Note: the PDK is modified. The flow below ran on ASAP7 with modified .lib files, in which the cells' delays, pin capacitances and power were randomly rescaled. The results are therefore not those of the original ASAP7. The other PDK files (.lef, .gds, wire RC) are unchanged.

<file path="src/rtl/dff_sample_fifo.sv">
// First-word fall-through sample FIFO placed after the dff capture register.
// Status and head-of-queue outputs are precomputed into flops so they depend only on registered state.
module dff_sample_fifo #(
  parameter int unsigned WIDTH = 4,
  parameter int unsigned DEPTH = 8
) (
  input  logic                     clk,
  input  logic                     reset,
  input  logic                     in_valid,
  input  logic [WIDTH-1:0]         in_data,
  output logic                     in_ready,
  output logic                     out_valid,
  output logic [WIDTH-1:0]         out_data,
  input  logic                     out_ready,
  output logic [$clog2(DEPTH):0]   count,
  output logic                     overflow
);

  localparam int unsigned PTR_W = $clog2(DEPTH);
  localparam int unsigned CNT_W = PTR_W + 1;

  logic [WIDTH-1:0] mem_q [DEPTH];
  logic [WIDTH-1:0] mem_d [DEPTH];
  logic [PTR_W-1:0] wr_ptr_q, wr_ptr_d;
  logic [PTR_W-1:0] rd_ptr_q, rd_ptr_d;
  logic [CNT_W-1:0] count_q, count_d;
  logic             in_ready_q, in_ready_d;
  logic             out_valid_q, out_valid_d;
  logic [WIDTH-1:0] out_data_q, out_data_d;
  logic             overflow_q, overflow_d;
  logic             push_c;
  logic             pop_c;

  assign push_c = in_valid & in_ready_q;
  assign pop_c  = out_valid_q & out_ready;

  // Next-state for storage, pointers, occupancy and the registered output view.
  always_comb begin
    mem_d       = mem_q;
    wr_ptr_d    = wr_ptr_q;
    rd_ptr_d    = rd_ptr_q;
    count_d     = count_q;
    overflow_d  = overflow_q;
    in_ready_d  = in_ready_q;
    out_valid_d = out_valid_q;
    out_data_d  = out_data_q;

    if (push_c) begin
      mem_d[wr_ptr_q] = in_data;
      wr_ptr_d        = wr_ptr_q + PTR_W'(1);
    end
    if (pop_c) begin
      rd_ptr_d = rd_ptr_q + PTR_W'(1);
    end

    unique case ({push_c, pop_c})
      2'b10:   count_d = count_q + CNT_W'(1);
      2'b01:   count_d = count_q - CNT_W'(1);
      default: count_d = count_q;
    endcase

    if (in_valid && !in_ready_q) begin
      overflow_d = 1'b1;
    end

    // Reading the post-write array covers the bypass when the new sample becomes the head.
    in_ready_d  = (count_d != CNT_W'(DEPTH));
    out_valid_d = (count_d != CNT_W'(0));
    out_data_d  = out_valid_d ? mem_d[rd_ptr_d] : WIDTH'(0);
  end

  always_ff @(posedge clk) begin
    if (reset) begin
      wr_ptr_q    <= PTR_W'(0);
      rd_ptr_q    <= PTR_W'(0);
      count_q     <= CNT_W'(0);
      in_ready_q  <= 1'b1;
      out_valid_q <= 1'b0;
      out_data_q  <= WIDTH'(0);
      overflow_q  <= 1'b0;
    end else begin
      wr_ptr_q    <= wr_ptr_d;
      rd_ptr_q    <= rd_ptr_d;
      count_q     <= count_d;
      in_ready_q  <= in_ready_d;
      out_valid_q <= out_valid_d;
      out_data_q  <= out_data_d;
      overflow_q  <= overflow_d;
    end
  end

  // Sample storage is never cleared; stale entries are masked by out_valid.
  always_ff @(posedge clk) begin
    if (!reset) begin
      mem_q <= mem_d;
    end
  end

  assign in_ready  = in_ready_q;
  assign out_valid = out_valid_q;
  assign out_data  = out_data_q;
  assign count     = count_q;
  assign overflow  = overflow_q;

endmodule

</file>
<file path="config.mk">
export PLATFORM = asap7
export DESIGN_NAME = dff_sample_fifo
export DESIGN_NICKNAME = d
export VERILOG_FILES = /design/src/rtl/dff_sample_fifo.sv
export SDC_FILE = /design/constraint.sdc
export NUM_CORES = 1
export LEC_CHECK = 0
export BUFFER_PORTS_ARGS = -buffer_cell BUFx2_ASAP7_75t_R
export CAP_MARGIN = 20
export CORE_MARGIN = 1
export CORE_UTILIZATION = 45
export CORNER = WC
export CTS_BUF_LIST = BUFx16f_ASAP7_75t_R
export CTS_CLUSTER_DIAMETER = 30
export DETAILED_ROUTE_END_ITERATION = 10
export SLEW_MARGIN = 5
export SYNTH_ARGS = -nofsm -noshare
export SYNTH_HDL_FRONTEND = slang
export SYNTH_SLANG_ARGS = --single-unit
export WC_NLDM_LIB_FILES = /design/modified/asap7sc7p5t_AO_RVT_SS_nldm_211120.lib /design/modified/asap7sc7p5t_INVBUF_RVT_SS_nldm_220122.lib /design/modified/asap7sc7p5t_OA_RVT_SS_nldm_211120.lib /design/modified/asap7sc7p5t_SIMPLE_RVT_SS_nldm_211120.lib /design/modified/asap7sc7p5t_SEQ_RVT_SS_nldm_220123.lib
</file>
<file path="constraint.sdc">
# times in ps, capacitances in fF
create_clock -name clk -period 455 [get_ports clk]
set_clock_uncertainty 15 [all_clocks]
set_input_delay 68.25 -clock clk [delete_from_list [all_inputs] [get_ports clk]]
set_output_delay 68.25 -clock clk [all_outputs]
set_load 5 [all_outputs]
</file>
<file path="asap7_excerpts/config.mk">
# Some lines of asap7/config.mk
# A value set with ?= is a default, which the design's own settings replace.
export DONT_USE_CELLS          = *x1p*_ASAP7* *xp*_ASAP7*
export DONT_USE_CELLS          += SDF* ICG*
export MIN_ROUTING_LAYER       ?= M2
export MIN_CLK_ROUTING_LAYER   ?= M4
export MAX_ROUTING_LAYER       ?= M7
</file>
<file path="asap7_excerpts/tech.lef">
# Some lines of asap7/lef/asap7_tech_1x_201209.lef
LAYER M2
  TYPE ROUTING ;
  DIRECTION HORIZONTAL ;
  WIDTH 0.018 ;
  PITCH 0.045 0.036 ;
END M2
LAYER M3
  TYPE ROUTING ;
  DIRECTION VERTICAL ;
  PITCH 0.036 ;
  WIDTH 0.018 ;
END M3
LAYER M4
  TYPE ROUTING ;
  DIRECTION HORIZONTAL ;
  PITCH 0.048 ;
  WIDTH 0.024 ;
END M4
LAYER M5
  TYPE ROUTING ;
  DIRECTION VERTICAL ;
  PITCH 0.048 ;
  WIDTH 0.024 ;
END M5
LAYER M6
  TYPE ROUTING ;
  DIRECTION HORIZONTAL ;
  PITCH 0.064 ;
  WIDTH 0.032 ;
END M6
LAYER M7
  TYPE ROUTING ;
  DIRECTION VERTICAL ;
  PITCH 0.064 ;
  WIDTH 0.032 ;
  TYPE ROUTING ;
  DIRECTION VERTICAL ;
END M7
# Some lines of asap7/lef/asap7sc7p5t_28_R_1x_220121a.lef
SITE asap7sc7p5t
  CLASS CORE ;
  SIZE 0.054 BY 0.270 ;
END asap7sc7p5t
</file>
<file path="asap7_excerpts/setRC.tcl">
# Some lines of asap7/setRC.tcl
# Resistance in kohm and capacitance in fF, per um of wire. Final timing uses extracted values instead.
set_layer_rc -layer M2 -resistance 4.62311E-02 -capacitance 1.84542E-01
set_layer_rc -layer M3 -resistance 3.63251E-02 -capacitance 1.53955E-01
set_layer_rc -layer M4 -resistance 2.03083E-02 -capacitance 1.89434E-01
set_layer_rc -layer M5 -resistance 1.93005E-02 -capacitance 1.71593E-01
set_layer_rc -layer M6 -resistance 1.18619E-02 -capacitance 1.76146E-01
set_layer_rc -layer M7 -resistance 1.25311E-02 -capacitance 1.47030E-01
set_wire_rc -signal -resistance 3.23151E-02 -capacitance 1.73323E-01
set_wire_rc -clock -resistance 5.13971E-02 -capacitance 1.44549E-01
</file>
<file path="asap7_excerpts/modified/cells.lib">
/* modified .lib: these are not the original PDK's values */
/* An excerpt, not the whole library; the values are the modified ones that the flow read. It holds,
   for a selection of cell families, the type with the most instances after synthesis of run 1. Some
   cells of the worst setup path after layout of run 1 are included. Some of that path's arcs have
   their delay table, with only the index points near the path's slews and loads. Where several
   tables fit an arc's edges, the slowest sets its delay; tables that set no delay on this path are
   left out. The other tables are samples, cut to their first index points. Units and nominal
   conditions, the same in each file, are given once. Everything else is left out. */
/* /design/modified/asap7sc7p5t_AO_RVT_SS_nldm_211120.lib (modified) */
library (asap7sc7p5t_AO_RVT_SS_nldm_211120) {
  delay_model : table_lookup;
  capacitive_load_unit (1,ff);
  leakage_power_unit : "1pW";
  time_unit : "1ps";
  voltage_unit : "1V";
  nom_voltage : 0.63;
  lu_table_template (delay_template_7x7_x1) {
    variable_1 : input_net_transition;
    variable_2 : total_output_net_capacitance;
  }
  cell (AO21x1_ASAP7_75t_R) {
    area : 0.08748;
    leakage_power () {
      value : 3127.32;
    }
    pin (Y) {
      direction : output;
      function : "(A1 * A2) + (B)";
      max_capacitance : 46.08;
      timing () {
        related_pin : "A1";
        timing_sense : positive_unate;
        timing_type : combinational;
        cell_fall (delay_template_7x7_x1) {
          index_1 ("10, 20");
          index_2 ("0.72, 1.44, 2.88");
          values ( \
            "28.5643, 32.8613, 40.139", \
            "31.235, 35.4807, 42.7861" \
          );
        }
      }
      timing () {
        related_pin : "B";
        timing_sense : positive_unate;
        timing_type : combinational;
        when : "(!A1 * A2)";
        cell_fall (delay_template_7x7_x1) {
          index_1 ("5, 10");
          index_2 ("0.72, 1.44");
          values ( \
            "28.7904, 33.0541", \
            "29.952, 34.2039" \
          );
        }
      }
    }
    pin (A1) {
      direction : input;
      capacitance : 0.44762;
    }
    pin (A2) {
      direction : input;
      capacitance : 0.459579;
    }
    pin (B) {
      direction : input;
      capacitance : 0.460353;
    }
  }
}
/* /design/modified/asap7sc7p5t_INVBUF_RVT_SS_nldm_220122.lib (modified) */
library (asap7sc7p5t_INVBUF_RVT_SS_nldm_211120) {
  lu_table_template (delay_template_7x7_x1) {
    variable_1 : input_net_transition;
    variable_2 : total_output_net_capacitance;
  }
  cell (BUFx2_ASAP7_75t_R) {
    area : 0.0729;
    leakage_power () {
      value : 4695.89;
    }
    pin (Y) {
      direction : output;
      function : "A";
      max_capacitance : 92.16;
      timing () {
        related_pin : "A";
        timing_sense : positive_unate;
        timing_type : combinational;
        cell_rise (delay_template_7x7_x1) {
          index_1 ("5, 10, 20");
          index_2 ("1.44, 2.88");
          values ( \
            "15.3765, 18.714", \
            "16.5716, 19.9241", \
            "18.8351, 22.1574" \
          );
        }
      }
    }
    pin (A) {
      direction : input;
      capacitance : 0.54702;
    }
  }
  cell (INVx1_ASAP7_75t_R) {
    area : 0.04374;
    leakage_power () {
      value : 1081.95;
    }
    pin (Y) {
      direction : output;
      function : "!A";
      max_capacitance : 46.08;
      timing () {
        related_pin : "A";
        timing_sense : negative_unate;
        timing_type : combinational;
        cell_rise (delay_template_7x7_x1) {
          index_1 ("5, 10, 20");
          index_2 ("0.72, 1.44");
          values ( \
            "8.14754, 11.9911", \
            "9.59851, 13.4686", \
            "12.4722, 16.4236" \
          );
        }
      }
    }
    pin (A) {
      direction : input;
      capacitance : 0.723457;
    }
  }
}
/* /design/modified/asap7sc7p5t_OA_RVT_SS_nldm_211120.lib (modified) */
library (asap7sc7p5t_OA_RVT_SS_nldm_211120) {
  lu_table_template (delay_template_7x7_x1) {
    variable_1 : input_net_transition;
    variable_2 : total_output_net_capacitance;
  }
  power_lut_template (power_template_7x7_x1) {
    variable_1 : input_transition_time;
    variable_2 : total_output_net_capacitance;
  }
  cell (OA21x2_ASAP7_75t_R) {
    area : 0.10206;
    leakage_power () {
      value : 3219.43;
    }
    pin (Y) {
      direction : output;
      function : "(A1 * B) + (A2 * B)";
      max_capacitance : 92.16;
      internal_power () {
        related_pin : "B";
        when : "(!A1 * A2)";
        rise_power (power_template_7x7_x1) {
          index_1 ("5, 10, 20");
          index_2 ("1.44, 2.88, 5.76");
          values ( \
            "0.145913, 0.152323, 0.158295", \
            "0.143872, 0.150056, 0.156131", \
            "0.140424, 0.146023, 0.15209" \
          );
        }
      }
    }
    pin (A1) {
      direction : input;
      capacitance : 0.641256;
    }
    pin (A2) {
      direction : input;
      capacitance : 0.678655;
    }
    pin (B) {
      direction : input;
      capacitance : 0.66451;
    }
  }
  cell (OA31x2_ASAP7_75t_R) {
    area : 0.2187;
    pin (Y) {
      direction : output;
      function : "(A1 * B1) + (A2 * B1) + (A3 * B1)";
      max_capacitance : 92.16;
      timing () {
        related_pin : "A1";
        timing_sense : positive_unate;
        timing_type : combinational;
        cell_rise (delay_template_7x7_x1) {
          index_1 ("10, 20, 40");
          index_2 ("1.44, 2.88");
          values ( \
            "20.5038, 23.6808", \
            "22.0411, 25.2233", \
            "25.5291, 28.6825" \
          );
        }
      }
    }
    pin (A1) {
      direction : input;
      capacitance : 1.02644;
    }
    pin (A2) {
      direction : input;
      capacitance : 1.03176;
    }
    pin (A3) {
      direction : input;
      capacitance : 1.25511;
    }
    pin (B1) {
      direction : input;
      capacitance : 0.582697;
    }
  }
  cell (OAI22x1_ASAP7_75t_R) {
    area : 0.1458;
    pin (Y) {
      direction : output;
      function : "(!A1 * !A2) + (!B1 * !B2)";
      max_capacitance : 46.08;
      timing () {
        related_pin : "B1";
        timing_sense : negative_unate;
        timing_type : combinational;
        when : "(A1 * A2 * !B2)";
        cell_rise (delay_template_7x7_x1) {
          index_1 ("20, 40, 80");
          index_2 ("0.72, 1.44");
          values ( \
            "10.7091, 13.0232", \
            "12.9294, 15.5006", \
            "16.0712, 19.1761" \
          );
        }
      }
    }
    pin (A1) {
      direction : input;
      capacitance : 1.23297;
    }
    pin (A2) {
      direction : input;
      capacitance : 1.40599;
    }
    pin (B1) {
      direction : input;
      capacitance : 1.12522;
    }
    pin (B2) {
      direction : input;
      capacitance : 1.29809;
    }
  }
}
/* /design/modified/asap7sc7p5t_SIMPLE_RVT_SS_nldm_211120.lib (modified) */
library (asap7sc7p5t_SIMPLE_RVT_SS_nldm_211120) {
  lu_table_template (delay_template_7x7_x1) {
    variable_1 : input_net_transition;
    variable_2 : total_output_net_capacitance;
  }
  power_lut_template (power_template_7x7_x1) {
    variable_1 : input_transition_time;
    variable_2 : total_output_net_capacitance;
  }
  cell (AND3x1_ASAP7_75t_R) {
    area : 0.08748;
    leakage_power () {
      value : 2322.01;
    }
    pin (Y) {
      direction : output;
      function : "(A * B * C)";
      max_capacitance : 46.08;
    }
    pin (A) {
      direction : input;
      capacitance : 0.641942;
    }
    pin (B) {
      direction : input;
      capacitance : 0.598026;
    }
    pin (C) {
      direction : input;
      capacitance : 0.597101;
    }
  }
  cell (AND5x1_ASAP7_75t_R) {
    area : 0.11664;
    pin (Y) {
      direction : output;
      function : "(A * B * C * D * E)";
      max_capacitance : 368.64;
      timing () {
        related_pin : "E";
        timing_sense : positive_unate;
        timing_type : combinational;
        cell_fall (delay_template_7x7_x1) {
          index_1 ("40, 80, 160");
          index_2 ("5.76, 11.52, 23.04");
          values ( \
            "39.4175, 54.9762, 85.7819", \
            "46.4339, 62.0648, 92.84", \
            "56.7908, 72.4185, 103.231" \
          );
        }
      }
    }
    pin (A) {
      direction : input;
      capacitance : 0.562798;
    }
    pin (B) {
      direction : input;
      capacitance : 0.506711;
    }
    pin (C) {
      direction : input;
      capacitance : 0.505162;
    }
    pin (D) {
      direction : input;
      capacitance : 0.504825;
    }
    pin (E) {
      direction : input;
      capacitance : 0.549308;
    }
  }
  cell (FAx1_ASAP7_75t_R) {
    area : 0.20412;
    leakage_power () {
      value : 7989.91;
    }
    pin (CON) {
      direction : output;
      function : "(!A * !B) + (!A * !CI) + (!B * !CI)";
      max_capacitance : 46.08;
      timing () {
        related_pin : "A";
        timing_sense : negative_unate;
        timing_type : combinational;
        cell_rise (delay_template_7x7_x1) {
          index_1 ("5, 10");
          index_2 ("0.72, 1.44");
          values ( \
            "20.0266, 26.4333", \
            "21.1965, 27.6228" \
          );
        }
      }
    }
    pin (SN) {
      direction : output;
      function : "(A * B * !CI) + (A * !B * CI) + (!A * B * CI) + (!A * !B * !CI)";
      max_capacitance : 46.08;
    }
    pin (A) {
      direction : input;
      capacitance : 1.54691;
    }
    pin (B) {
      direction : input;
      capacitance : 1.69259;
    }
    pin (CI) {
      direction : input;
      capacitance : 1.28441;
    }
  }
  cell (NAND2x1_ASAP7_75t_R) {
    area : 0.08748;
    leakage_power () {
      value : 2396.76;
    }
    pin (Y) {
      direction : output;
      function : "(!A) + (!B)";
      max_capacitance : 46.08;
      timing () {
        related_pin : "A";
        timing_sense : negative_unate;
        timing_type : combinational;
        cell_rise (delay_template_7x7_x1) {
          index_1 ("5, 10, 20");
          index_2 ("0.72, 1.44");
          values ( \
            "10.2654, 13.5204", \
            "11.393, 14.676", \
            "13.8191, 17.0821" \
          );
        }
      }
      internal_power () {
        related_pin : "B";
        rise_power (power_template_7x7_x1) {
          index_1 ("5, 10, 20");
          index_2 ("0.72, 1.44");
          values ( \
            "0.202833, 0.209177", \
            "0.194502, 0.202446", \
            "0.188033, 0.192318" \
          );
        }
      }
    }
    pin (A) {
      direction : input;
      capacitance : 0.924899;
    }
    pin (B) {
      direction : input;
      capacitance : 0.924444;
    }
  }
  cell (NOR2x1_ASAP7_75t_R) {
    area : 0.08748;
    leakage_power () {
      value : 2650.96;
    }
    pin (Y) {
      direction : output;
      function : "(!A * !B)";
      max_capacitance : 46.08;
      timing () {
        related_pin : "A";
        timing_sense : negative_unate;
        timing_type : combinational;
        cell_fall (delay_template_7x7_x1) {
          index_1 ("40, 80, 160");
          index_2 ("2.88, 5.76");
          values ( \
            "33.0834, 45.8755", \
            "45.2606, 60.2803", \
            "63.0367, 83.4189" \
          );
        }
      }
    }
    pin (A) {
      direction : input;
      capacitance : 0.940205;
    }
    pin (B) {
      direction : input;
      capacitance : 0.955654;
    }
  }
  cell (OR2x2_ASAP7_75t_R) {
    area : 0.08748;
    leakage_power () {
      value : 3730.97;
    }
    pin (Y) {
      direction : output;
      function : "(A) + (B)";
      max_capacitance : 92.16;
      timing () {
        related_pin : "A";
        timing_sense : positive_unate;
        timing_type : combinational;
        cell_rise (delay_template_7x7_x1) {
          index_1 ("5, 10");
          index_2 ("1.44, 2.88, 5.76");
          values ( \
            "16.698, 20.0945, 26.2419", \
            "17.9033, 21.2966, 27.4634" \
          );
        }
      }
    }
    pin (A) {
      direction : input;
      capacitance : 0.605484;
    }
    pin (B) {
      direction : input;
      capacitance : 0.623131;
    }
  }
  cell (XNOR2x2_ASAP7_75t_R) {
    area : 0.16038;
    leakage_power () {
      value : 9118.29;
    }
    pin (Y) {
      direction : output;
      function : "(A * B) + (!A * !B)";
      max_capacitance : 92.16;
      timing () {
        related_pin : "A";
        timing_sense : positive_unate;
        timing_type : combinational;
        when : "B";
        cell_rise (delay_template_7x7_x1) {
          index_1 ("5, 10");
          index_2 ("1.44, 2.88, 5.76");
          values ( \
            "29.0033, 34.3559, 43.6042", \
            "30.207, 35.5614, 44.8106" \
          );
        }
      }
    }
    pin (A) {
      direction : input;
      capacitance : 0.866103;
    }
    pin (B) {
      direction : input;
      capacitance : 0.824439;
    }
  }
}
/* /design/modified/asap7sc7p5t_SEQ_RVT_SS_nldm_220123.lib (modified) */
library (asap7sc7p5t_SEQ_RVT_SS_nldm_220123) {
  lu_table_template (delay_template_7x7) {
    variable_1 : input_net_transition;
    variable_2 : total_output_net_capacitance;
  }
  power_lut_template (passive_power_template_7x1) {
    variable_1 : input_transition_time;
  }
  cell (DFFHQNx1_ASAP7_75t_R) {
    area : 0.2916;
    leakage_power () {
      value : 4690.88;
    }
    pin (QN) {
      direction : output;
      function : "IQN";
      max_capacitance : 46.08;
      timing () {
        related_pin : "CLK";
        timing_sense : non_unate;
        timing_type : rising_edge;
        cell_rise (delay_template_7x7) {
          index_1 ("5, 10, 20, 40");
          index_2 ("5.76, 11.52, 23.04");
          values ( \
            "101.345, 136.304, 204.33", \
            "103.005, 137.967, 205.993", \
            "106.39, 141.344, 209.373", \
            "112.64, 147.599, 215.641" \
          );
        }
      }
    }
    pin (CLK) {
      direction : input;
      capacitance : 0.491302;
      internal_power () {
        when : "(!D * !QN)";
        fall_power (passive_power_template_7x1) {
          index_1 ("5, 10");
          values ( \
            "0.397146, 0.395295" \
          );
        }
      }
    }
    pin (D) {
      direction : input;
      capacitance : 0.577199;
    }
    ff (IQN,IQNN) {
      clocked_on : "CLK";
      next_state : "!D";
    }
  }
}
</file>
Results with the modified .lib:
-- After elaboration in Yosys (flattened, before gate mapping)
Index checks and enable logic that the tools add are counted.
- input port bits: 8
- output and inout port bits: 11
- bits in registers: 49
- order comparisons: 3
- mux-type cells: 9
- bitwise operators: 5
- equal/unequal tests: 3
- reduce and logical (&&, ||, !) cells: 5
- add/sub/neg operators: 4
- operators by type and width (cell ; number):
    $bwmux 32 ; 1
    $mux 32 ; 1
    $bmux 4 s3 ; 1
    $demux 4 s3 ; 1
    $mux 4 ; 3
    $ge 4x4->1 const B ; 2
    $not 3->4 ; 2
    $pmux 4 s2 ; 1
    $add 3x1->3 const B ; 2
    $add 4x1->4 const B ; 1
    $lt 4x1->1 const B ; 1
    $ne 4x4->1 const B ; 1
    $reduce_bool 4->1 ; 1
    $sub 4x1->4 const B ; 1
    $mux 3 ; 1
    $and 1x1->1 ; 2
    $eq 2x1->1 const B ; 1
    $eq 2x2->1 const B ; 1
    $logic_and 1x1->1 ; 2
    $reduce_or 2->1 ; 1
    $logic_not 1->1 ; 1
    $not 1->1 ; 1

-- Logic depth before layout (Yosys ltp)
Gate-level depths: netlist of run 1.
- word-level depth: 10
- depth in mapped cells: 10

-- Worst setup path before layout of run 1
OpenSTA, ideal clock, no wires.
- path kind: reg2reg
- start: reg out_valid_q (netlist: out_valid)
- end: reg out_data_q[0] (netlist: out_data[0])
- library setup time: 24.6 ps
- path buffers: 1
- data required time: 415.4 ps
- arrival time: 333.9 ps
- setup slack: 81.5 ps
- stages on the path, launching flop included: 10
- cell sequence: DFFHQNx1 INVx3 OA211x2 BUFx6f FAx1 AOI21x1 AO32x1 XNOR2x1 OA31x2 OA31x2
- cells in the longest elaborated chain, start to end: 6
- elaborated cells on any way between the ends: 12
- RTL lines (item ; line ; RTL):
    from (decl) ; 28 ; logic out_valid_q, out_valid_d;
    from (signal assigned) ; 86 ; out_valid_q <= out_valid_d;
    $and 1x1->1 (*) ; 35 ; assign pop_c = out_valid_q & out_ready;
    $mux 3, or another cell as far along ; 52 ; if (pop_c) begin
    $not 3->4 (implied by the code) / $pmux 4 s2 (equally long branches) ; 69, 56 ;
    $bmux 4 s3 / $reduce_bool 4->1 (equally long branches) ; 69, 68 ;
    $mux 4 (implied by the code) / $not 1->1 (equally long branches) ; n/a ;
    $mux 4 (implied by the code) / $reduce_or 2->1 (equally long branches) ; n/a ;
    to (signal assigned) ; 87 ; out_data_q <= out_data_d;
    to (decl) ; 29 ; logic [WIDTH-1:0] out_data_q, out_data_d;
Mark *: on every way between the ends. The rest lies on a longest branch, timed or not. The select of a mux whose other input is x is not followed.
A chain may end at the register's enable or synchronous reset.

-- Worst setup path in the final report of run 1
- start: reg wr_ptr_q[0]
- end: reg out_data_q[2] (netlist: out_data[2])
- cells in the longest elaborated chain, start to end: 10
- elaborated cells on any way between the ends: 11
- RTL lines (item ; line ; RTL):
    from (decl) ; 24 ; logic [PTR_W-1:0] wr_ptr_q, wr_ptr_d;
    from (signal assigned) ; 82 ; wr_ptr_q <= wr_ptr_d;
    $not 3->4 (implied by the code) (*) ; 49 ; mem_d[wr_ptr_q] = in_data;
    $ge 4x4->1 (implied by the code) / $lt 4x1->1 (equally long branches) ; 49 ;
    $logic_and 1x1->1 (implied by the code) ; 49 ;
    $mux 4 (implied by the code) ; 49 ;
    $demux 4 s3 (*) ; 49 ;
    $bwmux 32 (*) ; 49 ;
    $mux 32 (*) ; 48 ; if (push_c) begin
    $bmux 4 s3 (*) ; 69 ; out_data_d = out_valid_d ? mem_d[rd_ptr_d] : WIDTH'(0);
    $mux 4 (implied by the code) (*) (2 in a row) ; 69 ;
Marked as above.

-- The excerpt's cells in the synthesized netlist of run 1
- instances and area (cell ; number ; total area (µm²)):
    DFFHQNx1 ; 49 ; 14.288
    NAND2x1 ; 38 ; 3.324
    AO21x1 ; 33 ; 2.887
    OA21x2 ; 32 ; 3.266
    BUFx2 ; 26 ; 1.895
    INVx1 ; 20 ; 0.875
    NOR2x1 ; 18 ; 1.575
    OA31x2 ; 13 ; 2.843
    OR2x2 ; 13 ; 1.137
    AND3x1 ; 9 ; 0.787
    AND5x1 ; 8 ; 0.933
    XNOR2x2 ; 4 ; 0.642
    OAI22x1 ; 4 ; 0.583
    FAx1 ; 1 ; 0.204
    types not in the excerpt (20) ; 73 ; 8.865
    total ; 341 ; 44.104

-- Worst setup path after layout of run 1, arc by arc
Loads are pin plus wire capacitance. Wire resistance can move a delay away from a plain table lookup.
- path kind: reg2reg
- clock arrival at the launching flip-flop: 37.0 ps
- arcs (cell ; pins ; transitions ; input wire delay (ps) ; slew at the input (ps) ; load capacitance (fF) ; arc delay (ps)):
    DFFHQNx1 ; CLK->QN ; rise->rise ; 0.0 ; 14.7 ; 10.22 ; 130.8
    NOR2x1 ; A->Y ; rise->fall ; 1.2 ; 152.1 ; 5.26 ; 77.5
    AND5x1 ; E->Y ; fall->fall ; 0.4 ; 84.4 ; 0.60 ; 33.0
    AO21x1 ; B->Y ; fall->fall ; 0.1 ; 7.6 ; 1.01 ; 31.1
    AO21x1 ; A1->Y ; fall->fall ; 0.1 ; 16.9 ; 1.39 ; 34.3
    OAI22x1 ; B1->Y ; fall->rise ; 0.2 ; 20.1 ; 1.28 ; 12.5
    OA31x2 ; A1->Y ; rise->rise ; 0.1 ; 19.1 ; 0.72 ; 20.3
- arrival time: 378.7 ps
- data required time: 458.7 ps
- setup slack: 80.0 ps

Results with the modified .lib:
==> results of run 1 <==
## how the worst max path moves through the flow
stage	endpoint	slack (ps)	depth (start not counted)
after floorplan	out_data[0]$_SDFF_PP0_	81	9
after global placement	out_data[0]$_SDFF_PP0_	82	6
after detailed placement	out_data[2]$_SDFF_PP0_	82	8
after CTS	out_data[0]$_SDFF_PP0_	86	6
after global routing	out_data[0]$_SDFF_PP0_	72	8
final	out_data[2]$_SDFF_PP0_	80	6
## worst reg2reg max path, stage delays in order (launching register included)
cell      delay (ps)
DFFHQNx1         131
NOR2x1            79
AND5x1            33
AO21x1            31
AO21x1            34
OAI22x1           13
OA31x2            20
## cell usage in the layout (no fill, tap or decap), drive strengths merged, types with 2 or more instances in the layout
cell and n:
AO21 33, NAND2 38, OAI22 4, NOR2 18, XNOR2 7, OAI21 2
AOI211 8, AND4 8, OR2 13, AO32 2, OA211 12, AND5 8
OA31 13, OA21 32, AOI21 7, OR3 5, AND2 8, AND3 9
DFFHQN 49, BUF 29, INV 25, OR4 6
## per-layer routing
metal	vias up	wire length, um	GRT usage	share of wire
M7	-	0	0	0
M6	0	0	0	0
M5	0	17	0.0162	0.021
M4	19	46	0.0156	0.056
M3	101	397	0.145	0.49
M2	1580	356	0.176	0.44
M1	1190	-	-	-
## logic make-up (layout without fill, tap and decap cells)
family / count (synthesis) / count (layout) / synth area share
buffers and inverters: 53 / 54 / 0.0823
AND/OR/NAND/NOR: 116 / 116 / 0.244
XOR/XNOR: 8 / 8 / 0.0301
flip-flops: 49 / 49 / 0.324
adder cells (fa/ha/maj): 1 / 1 / 0.00463
AO/OA/AOI/OAI: 114 / 114 / 0.315
## sequential cells by signal (all words and copies together), names as in the netlist
| signal | flops |
|---|---|
| mem_q | 32 |
| count | 4 |
| out_data | 4 |
| rd_ptr_q | 3 |
| wr_ptr_q | 3 |
| in_ready | 1 |
| out_valid | 1 |
| overflow | 1 |
## layout make-up
cell class | instances | area share
Multi-Input combinational cell | 239 | 0.555
Sequential cell | 49 | 0.303
Tap cell | 72 | 0.0445
Timing Repair Buffer | 24 | 0.0371
Clock buffer | 5 | 0.0340
Inverter | 22 | 0.0226
Clock inverter | 3 | 0.00432
## power by group through the flow
stage | logic (uW) | clock network, uW | registers, uW
global route | 119 | 94.4 | 135
floorplan | 103 | 0 | 132
finish | 113 | 89.8 | 134
CTS | 114 | 90.4 | 134
detailed placement | 113 | 0 | 136
global placement | 114 | 0 | 135
## metrics by stage
| step | utilization | setup WS, ps | hold slack [ps] |
|---|---|---|---|
| after floorplan | - | 81.5 | 57.3 |
| after global placement | 0.475 | 81.9 | 59.5 |
| after detailed placement | 0.475 | 82.4 | 59.2 |
| after CTS | 0.494 | 86.3 | 48.9 |
| after global routing | 0.494 | 71.7 | 48.5 |
| final | 0.494 | 80.0 | 46.6 |
==> impl_metrics.tcl, run 1 <==
set metrics [dict create \
    path_clk_slew_ps 15 \
    maxSlewHeadroom 0.524 \
    grt_max_degree 16 \
    place_area_um2 45.4 \
    hold_depth 2 \
    grt_pass1_vias 2632 \
    drt_pre_antenna_iters 3 \
    hold_path_startpoint "reset" \
    cp.buffers_inverters 0 \
    multiInputGateArea_um2 26.2 \
    die_area_um2 142 \
    drc 0 \
    slew_viol_final 0 \
    synth_nets 350 \
    cp_cell_sequence "NOR2x1 -> AND5x1 -> AO21x1 -> AO21x1 -> OAI22x1 -> OA31x2" \
    cpPeakStageDelay_ps 131 \
    clock_latency_ps 37 \
    io_pins 19 \
    p_per_area_nw_per_um2 7140 \
    cpMostUsedCell "AO21x1" \
    combPwrFrac 0.337 \
    async_flop_share 0 \
    pwr-share-seq 0.397 \
    cts_hold_buf 0 \
    wirelength_um 817 \
    viasPerCell 6.98 \
    die_h_um 11.9 \
    ys_seq_elements 49 \
    start_kind "register" \
    fin_cells 414 \
    core-area_um2 95.5 \
    ir_drop_v 0.00224 \
    yosysSeqAreaShare 0.324 \
    cp.arrival_ps 379 \
    cts.sinks 49 \
    synth.distinct_cells 34 \
    rr_worst_depth 6 \
    overflow 0 \
    switching_share 0.339 \
    netlist_area_um2 44.1 \
    cts_tree "done" \
    regArea_um2 14.3 \
    slowest_stage "DFFHQNx1" \
    drv_cap 0 \
    cts_root_buf "BUFx16f" \
    reg2reg_from "wr_ptr_q[0]$_SDFFE_PP0P_" \
    synth.area.top_cells "DFFHQNx1, NAND2x1, OA21x2, AO21x1, OA31x2" \
    rows 36 \
    die_x_um 11.9 \
    cts_made_buffers 5 \
    design_area_um2 47.2 \
    io_buffer_count 18 \
    wl_per_cell_um 1.97 \
    clockBufferDepth 2 \
    total_power_uw 337 \
    syn_avg_cell_area_um2 0.129 \
    cts_resized 0 \
    startpoint "wr_ptr_q[0]$_SDFFE_PP0P_" \
    power_switching_uw 114 \
    drive_gt1_frac 0.345 \
    ys_warn_count 1 \
    status "finished clean" \
    rsz0062_at_grt "false" \
    p_int_uw 222 \
    synth_common_cells "DFFHQNx1, NAND2x1, AO21x1" \
    ys_dominant_reg_cell "DFFHQNx1" \
    cp_top_family "flip-flops" \
    area_delta_synth_final_pct 7.01 \
    worst-endpoint-required_ps 459 \
    fin_nets 350 \
    p_leak_uw 0.988 \
    placedCellCount 406 \
    postSynthCellCount 341 \
    fin_crit_ps 375 \
    max_freq_ghz 2.67 \
    initial_utilization 0.462 \
    r2r_slack_ps 80 \
    hp-class "input port to register" \
    yosysMostFrequentCell "DFFHQNx1" \
    yosysTopAreaCell "DFFHQNx1" \
    cts.htree.levels 2 \
    yosys.area.top_type_share 0.324 \
    dr_total_vias 2890 \
    end_kind "register" \
    pwr-share-clk 0.266 \
    finalSetupViolCount 0 \
    final_antenna_net_count 0 \
    fillerInstances 508 \
    place.gp.congestion 0.570 \
    critPathKind "register to register" \
    min_period_over_period 0.824 \
    hpwl_um 602 \
    worst-path-max-fanout 10 \
    drt_iter0_markers 80 \
    n_antenna_cell 0 \
    min_to "wr_ptr_q[2]$_SDFFE_PP0P_" \
    rr_endpoint "out_data[2]$_SDFF_PP0_" \
    tightest_slew_ps 152 \
    post_cts.repair.setup_buffers 0 \
    final-hold-violation-count 0 \
    setup_tns_ps 0 \
    grt_usage 0.0725 \
    grt_pass1_wl_um 1290 \
]
Note: power is estimated with default switching activity, not from simulation.
==> run 2, diff against run 1 <==
--- a/config.mk
+++ b/config.mk
@@ -13,6 +13,7 @@
 export CTS_BUF_LIST = BUFx16f_ASAP7_75t_R
 export CTS_CLUSTER_DIAMETER = 30
 export DETAILED_ROUTE_END_ITERATION = 10
+export PLACE_DENSITY = 0.66
 export SLEW_MARGIN = 5
 export SYNTH_ARGS = -nofsm -noshare
 export SYNTH_HDL_FRONTEND = slang
==> constraint.sdc (replaced) <==
# times in ps, capacitances in fF
create_clock -name clk -period 305 [get_ports clk]
set_clock_uncertainty 15 [all_clocks]
set_input_delay 45.75 -clock clk [delete_from_list [all_inputs] [get_ports clk]]
set_output_delay 45.75 -clock clk [all_outputs]
set_load 5 [all_outputs]
Results with the modified .lib:
==> impl_metrics.tcl, run 2 (same netlist as run 1, synthesis figures left out) <==
set metrics [dict create \
    post_cts.repair.setup_buffers 0 \
    slew_viol_final 0 \
    initial_utilization 0.462 \
    finalSetupViolCount 5 \
    io_buffer_count 18 \
    grt_max_degree 15 \
    cp_top_family "flip-flops" \
    max_freq_ghz 3.10 \
    cp_cell_sequence "BUFx2 -> OR5x1 -> NAND2x1 -> BUFx2 -> AO21x1 -> OAI22x1 -> OA31x2" \
    path_clk_slew_ps 14 \
    design_area_um2 50.8 \
    hp-class "input port to register" \
    drc 0 \
    fin_crit_ps 323 \
    cpPeakStageDelay_ps 84 \
    drv_cap 0 \
    power_switching_uw 170 \
    wl_per_cell_um 1.78 \
    cts.htree.levels 2 \
    switching_share 0.333 \
    cts_tree "done" \
    status "complete, but fails checks" \
    core-area_um2 95.5 \
    dr_total_vias 3060 \
    place_ws_ps -22.9 \
    m2_usage 0.177 \
    cpMostUsedCell "BUFx2" \
    layout_common_cells "BUFx2, DFFHQNx1, NAND2x1" \
    drt_iter0_markers 22 \
    final_common_cell "BUFx2" \
    rsz0062_at_grt "true" \
    cp.buffers_inverters 2 \
    place_area_um2 49.0 \
    end_kind "register" \
    n_antenna_cell 0 \
    p_int_uw 339 \
    final-hold-violation-count 0 \
    worst-path-max-fanout 12 \
    cp.arrival_ps 337 \
    fin_nets 395 \
    wirelength_um 815 \
    slowest_stage "DFFHQNx1" \
    tightest_slew_ps 87.1 \
    worst-endpoint-required_ps 319 \
    hold_slack_ps 20.2 \
    io_pins 19 \
    combPwrFrac 0.363 \
    use_m4 0.0194 \
    violations "negative setup slack" \
    setup_slack_ps -17.7 \
    pwr-share-seq 0.384 \
    fillerInstances 514 \
    cts_made_buffers 5 \
    p_leak_uw 1.18 \
    maxSlewHeadroom 0.728 \
    area_delta_synth_final_pct 15.1 \
    viasPerCell 6.68 \
    place.gp.congestion 0.553 \
    busiest_layer "M2" \
    grt_pass1_wl_um 1330 \
    final_antenna_net_count 0 \
    overflow 0 \
    rows 36 \
    cts.sinks 49 \
    ir_drop_v 0.00459 \
    clockBufferDepth 2 \
    cts_hold_buf 0 \
    die_h_um 11.9 \
    min_period_over_period 1.06 \
    start_kind "register" \
    die_x_um 11.9 \
    largest_reg_flops 32 \
    drt_pre_antenna_iters 3 \
    setup_tns_ps -85.2 \
    die_area_um2 142 \
    top_register "mem_q" \
    total_power_uw 510 \
    drive_gt1_frac 0.422 \
    p_per_area_nw_per_um2 10000 \
    cts_root_buf "BUFx16f" \
    pwr-share-clk 0.253 \
    hpwl_um 640 \
    critPathKind "register to register" \
    grt_usage 0.0733 \
    clock_latency_ps 36 \
    grt_pass1_vias 2813 \
    groute.layer.m3.usage 0.145 \
]
-- run 2: worst register-to-register path, delay by kind of cell (launching register included) --
kind            cells  stage delay [ps]
compound gates      3               68
flops               1               84
simple gates        2               81
buf+inv             2               68
-- run 2: metrics by stage --
step                      utilization  instances
after floorplan                     -        341
after global placement          0.513        451
after detailed placement        0.513        451
after CTS                       0.532        458
after global routing            0.532        458
final                           0.532        458
-- run 2: layer usage --
layer  vias up  wire length (um)
M4          17                51
M6           0                 0
M3          96               397
M1        1277                 -
M7           -                 0
M5           0                16
M2        1670               349
-- run 2: power by group through the flow --
stage	combinational [uW]	clock (uW)	sequential (uW)
after floorplan	153	0	197
after global placement	184	0	198
after detailed placement	185	0	198
after CTS	186	130	196
after global routing	194	135	198
final	185	129	196
-- run 2: repair_timing --
action,CTS,global route
endpoints found under the setup margin,6,7
resized for setup,1,0
pin swaps,3,1
-- run 2: final timing paths --
kind	start	end	slack [ps]	cells after the start
worst max-delay path	out_valid$_SDFF_PP0_	out_data[1]$_SDFF_PP0_	-18	7
worst min-delay path	in_data[1]	mem_q[17]$_DFFE_PN_	20	2
worst max register to register	out_valid$_SDFF_PP0_	out_data[1]$_SDFF_PP0_	-18	7
worst min register to register	mem_q[30]$_DFFE_PN_	mem_q[30]$_DFFE_PN_	59	2
-- run 2: final cells by class --
| type | count | area (um2) | share of cell area |
|---|---|---|---|
| clock buffer | 5 | 1.60 | 0.0316 |
| timing repair buffer | 69 | 5.39 | 0.106 |
| inverter | 22 | 1.08 | 0.0212 |
| sequential | 49 | 14.3 | 0.281 |
| clock inverter | 2 | 0.131 | 0.00258 |
| multi-input combinational | 239 | 26.2 | 0.516 |
| tap | 72 | 2.10 | 0.0413 |
==> run 3, diff against run 2 <==
--- a/config.mk
+++ b/config.mk
@@ -5,15 +5,13 @@
 export SDC_FILE = /design/constraint.sdc
 export NUM_CORES = 1
 export LEC_CHECK = 0
-export BUFFER_PORTS_ARGS = -buffer_cell BUFx2_ASAP7_75t_R
 export CAP_MARGIN = 20
-export CORE_MARGIN = 1
 export CORE_UTILIZATION = 45
 export CORNER = WC
 export CTS_BUF_LIST = BUFx16f_ASAP7_75t_R
 export CTS_CLUSTER_DIAMETER = 30
 export DETAILED_ROUTE_END_ITERATION = 10
-export PLACE_DENSITY = 0.66
+export DONT_BUFFER_PORTS = 1
 export SLEW_MARGIN = 5
 export SYNTH_ARGS = -nofsm -noshare
 export SYNTH_HDL_FRONTEND = slang
Results with the modified .lib:
==> impl_metrics.tcl, run 3 (same netlist as run 1, synthesis figures left out) <==
set metrics [dict create \
    critPathKind "register to register" \
    cp_top_family "compound AO/OA/AOI/OAI gates" \
    rows 36 \
    hp-class "input port to register" \
    cts.htree.levels 2 \
    top_register "mem_q" \
    grt_pass1_wl_um 1400 \
    utilization 0.523 \
    drt_pre_antenna_iters 3 \
    cpPeakStageDelay_ps 82 \
    place.gp.congestion 0.525 \
    overflow 0 \
    fin_crit_ps 325 \
    grt_max_degree 18 \
    area_delta_synth_final_pct 13.2 \
    reg2reg_from "out_valid$_SDFF_PP0_" \
    die_h_um 11.9 \
    cts.sinks 49 \
    tightest_slew_ps 89.5 \
    path_clk_slew_ps 11 \
    place_area_um2 47.7 \
    r2r_slack_ps -20 \
    min_period_over_period 1.07 \
    layout_common_cells "DFFHQNx1, NAND2x1, BUFx2" \
    finalSetupViolCount 7 \
    slew_viol_final 0 \
    largest_reg_flops 32 \
    final-hold-violation-count 0 \
    cts_made_buffers 5 \
    clockBufferDepth 2 \
    cp.arrival_ps 340 \
    drv_cap 0 \
    grt_pass1_vias 2811 \
    max_freq_ghz 3.07 \
    min_to "mem_q[15]$_DFFE_PN_" \
    place_ws_ps -21.5 \
    wirelength_um 869 \
    slowest_stage "DFFHQNx1" \
    rsz0062_at_grt "true" \
    multiInputGateArea_um2 26.2 \
    cp_cell_sequence "INVx3 -> OA211x2 -> FAx1 -> AOI21x1 -> AO32x1 -> XNOR2x1 -> BUFx3 -> OR4x1" \
    drc 0 \
    hold_depth 1 \
    regArea_um2 14.3 \
    drive_gt1_frac 0.395 \
    dr_total_vias 3075 \
    grt_usage 0.0786 \
    cp.buffers_inverters 2 \
    initial_utilization 0.462 \
    wl_per_cell_um 1.97 \
    ir_drop_v 0.00357 \
    violations "negative setup slack" \
    clock_latency_ps 36 \
    core-area_um2 95.5 \
    final_common_cell "DFFHQNx1" \
    startpoint "out_valid$_SDFF_PP0_" \
    rr_endpoint "in_ready$_SDFF_PP1_" \
    total_power_uw 502 \
    p_leak_uw 1.16 \
    maxSlewHeadroom 0.720 \
    die_area_um2 142 \
    worst-endpoint-required_ps 320 \
    cts_root_buf "BUFx16f" \
    setup_slack_ps -20.4 \
    p_per_area_nw_per_um2 10000 \
    critical_path_depth 8 \
    status "complete, but fails checks" \
    n_antenna_cell 0 \
    rr_worst_depth 8 \
    die_x_um 11.9 \
    drt_iter0_markers 35 \
    worst-path-max-fanout 2 \
    end_kind "register" \
    hold_path_startpoint "in_data[3]" \
    design_area_um2 49.9 \
    io_pins 19 \
    fin_nets 378 \
    hpwl_um 608 \
    fillerInstances 490 \
    final_antenna_net_count 0 \
    start_kind "register" \
    cts_tree "done" \
    io_buffer_count 0 \
    setup_tns_ps -102 \
    viasPerCell 6.96 \
]
## run 3: changes by cell type in the layout (fill, tap and decap cells not counted)
cell    delta
INVx2      +1
INVx3      -1
BUFx6f     +5
INVx1      +1
BUFx2     -22
## run 3: timing repair
action | in CTS | in global routing
setup endpoints to repair | 6 | 7
endpoints found under the hold margin | 30 | 0
resized for setup | 1 | 0
setup buffers | 0 | 1
hold buffers | 5 | 0
pin swaps | 1 | 4
cloned | 0 | 0
## run 3: worst max path at each step
stage,end
after floorplan,out_data[0]$_SDFF_PP0_
after global placement,in_ready$_SDFF_PP1_
after detailed placement,in_ready$_SDFF_PP1_
after CTS,in_ready$_SDFF_PP1_
after global routing,in_ready$_SDFF_PP1_
final,in_ready$_SDFF_PP1_
## run 3: report_power, final
part	internal [uW]	switching, uW	total [uW]	leakage (uW)
clock network	69.3	60.4	130	0.0908
registers	177	18.8	196	0.228
logic	88.5	86.6	176	0.846
## run 3: routing by layer
metal  wire length [um]  vias up  global-route usage  share of wire
M1                    -     1244                   -              -
M2                  370     1691               0.189           0.43
M3                  416      114               0.154           0.48
M4                   54       26              0.0182          0.062
M5                   27        0              0.0216          0.031
M6                    0        0                   0              0
M7                    0        -                   0              0
## run 3: stage by stage
| step | cells | hold slack (ps) |
|---|---|---|
| after floorplan | 341 | 52.1 |
| after global placement | 428 | 26.5 |
| after detailed placement | 428 | 26.5 |
| after CTS | 441 | 4.93 |
| after global routing | 442 | 4.11 |
| final | 442 | 5.68 |
## run 3: cell type report
class,count,area share
inverters,22,0.0216
clock inverters,3,0.00321
flip-flops and latches,49,0.286
clock buffers,5,0.0321
multi-input cells,239,0.524
repair buffers,52,0.0905
well taps,72,0.0420
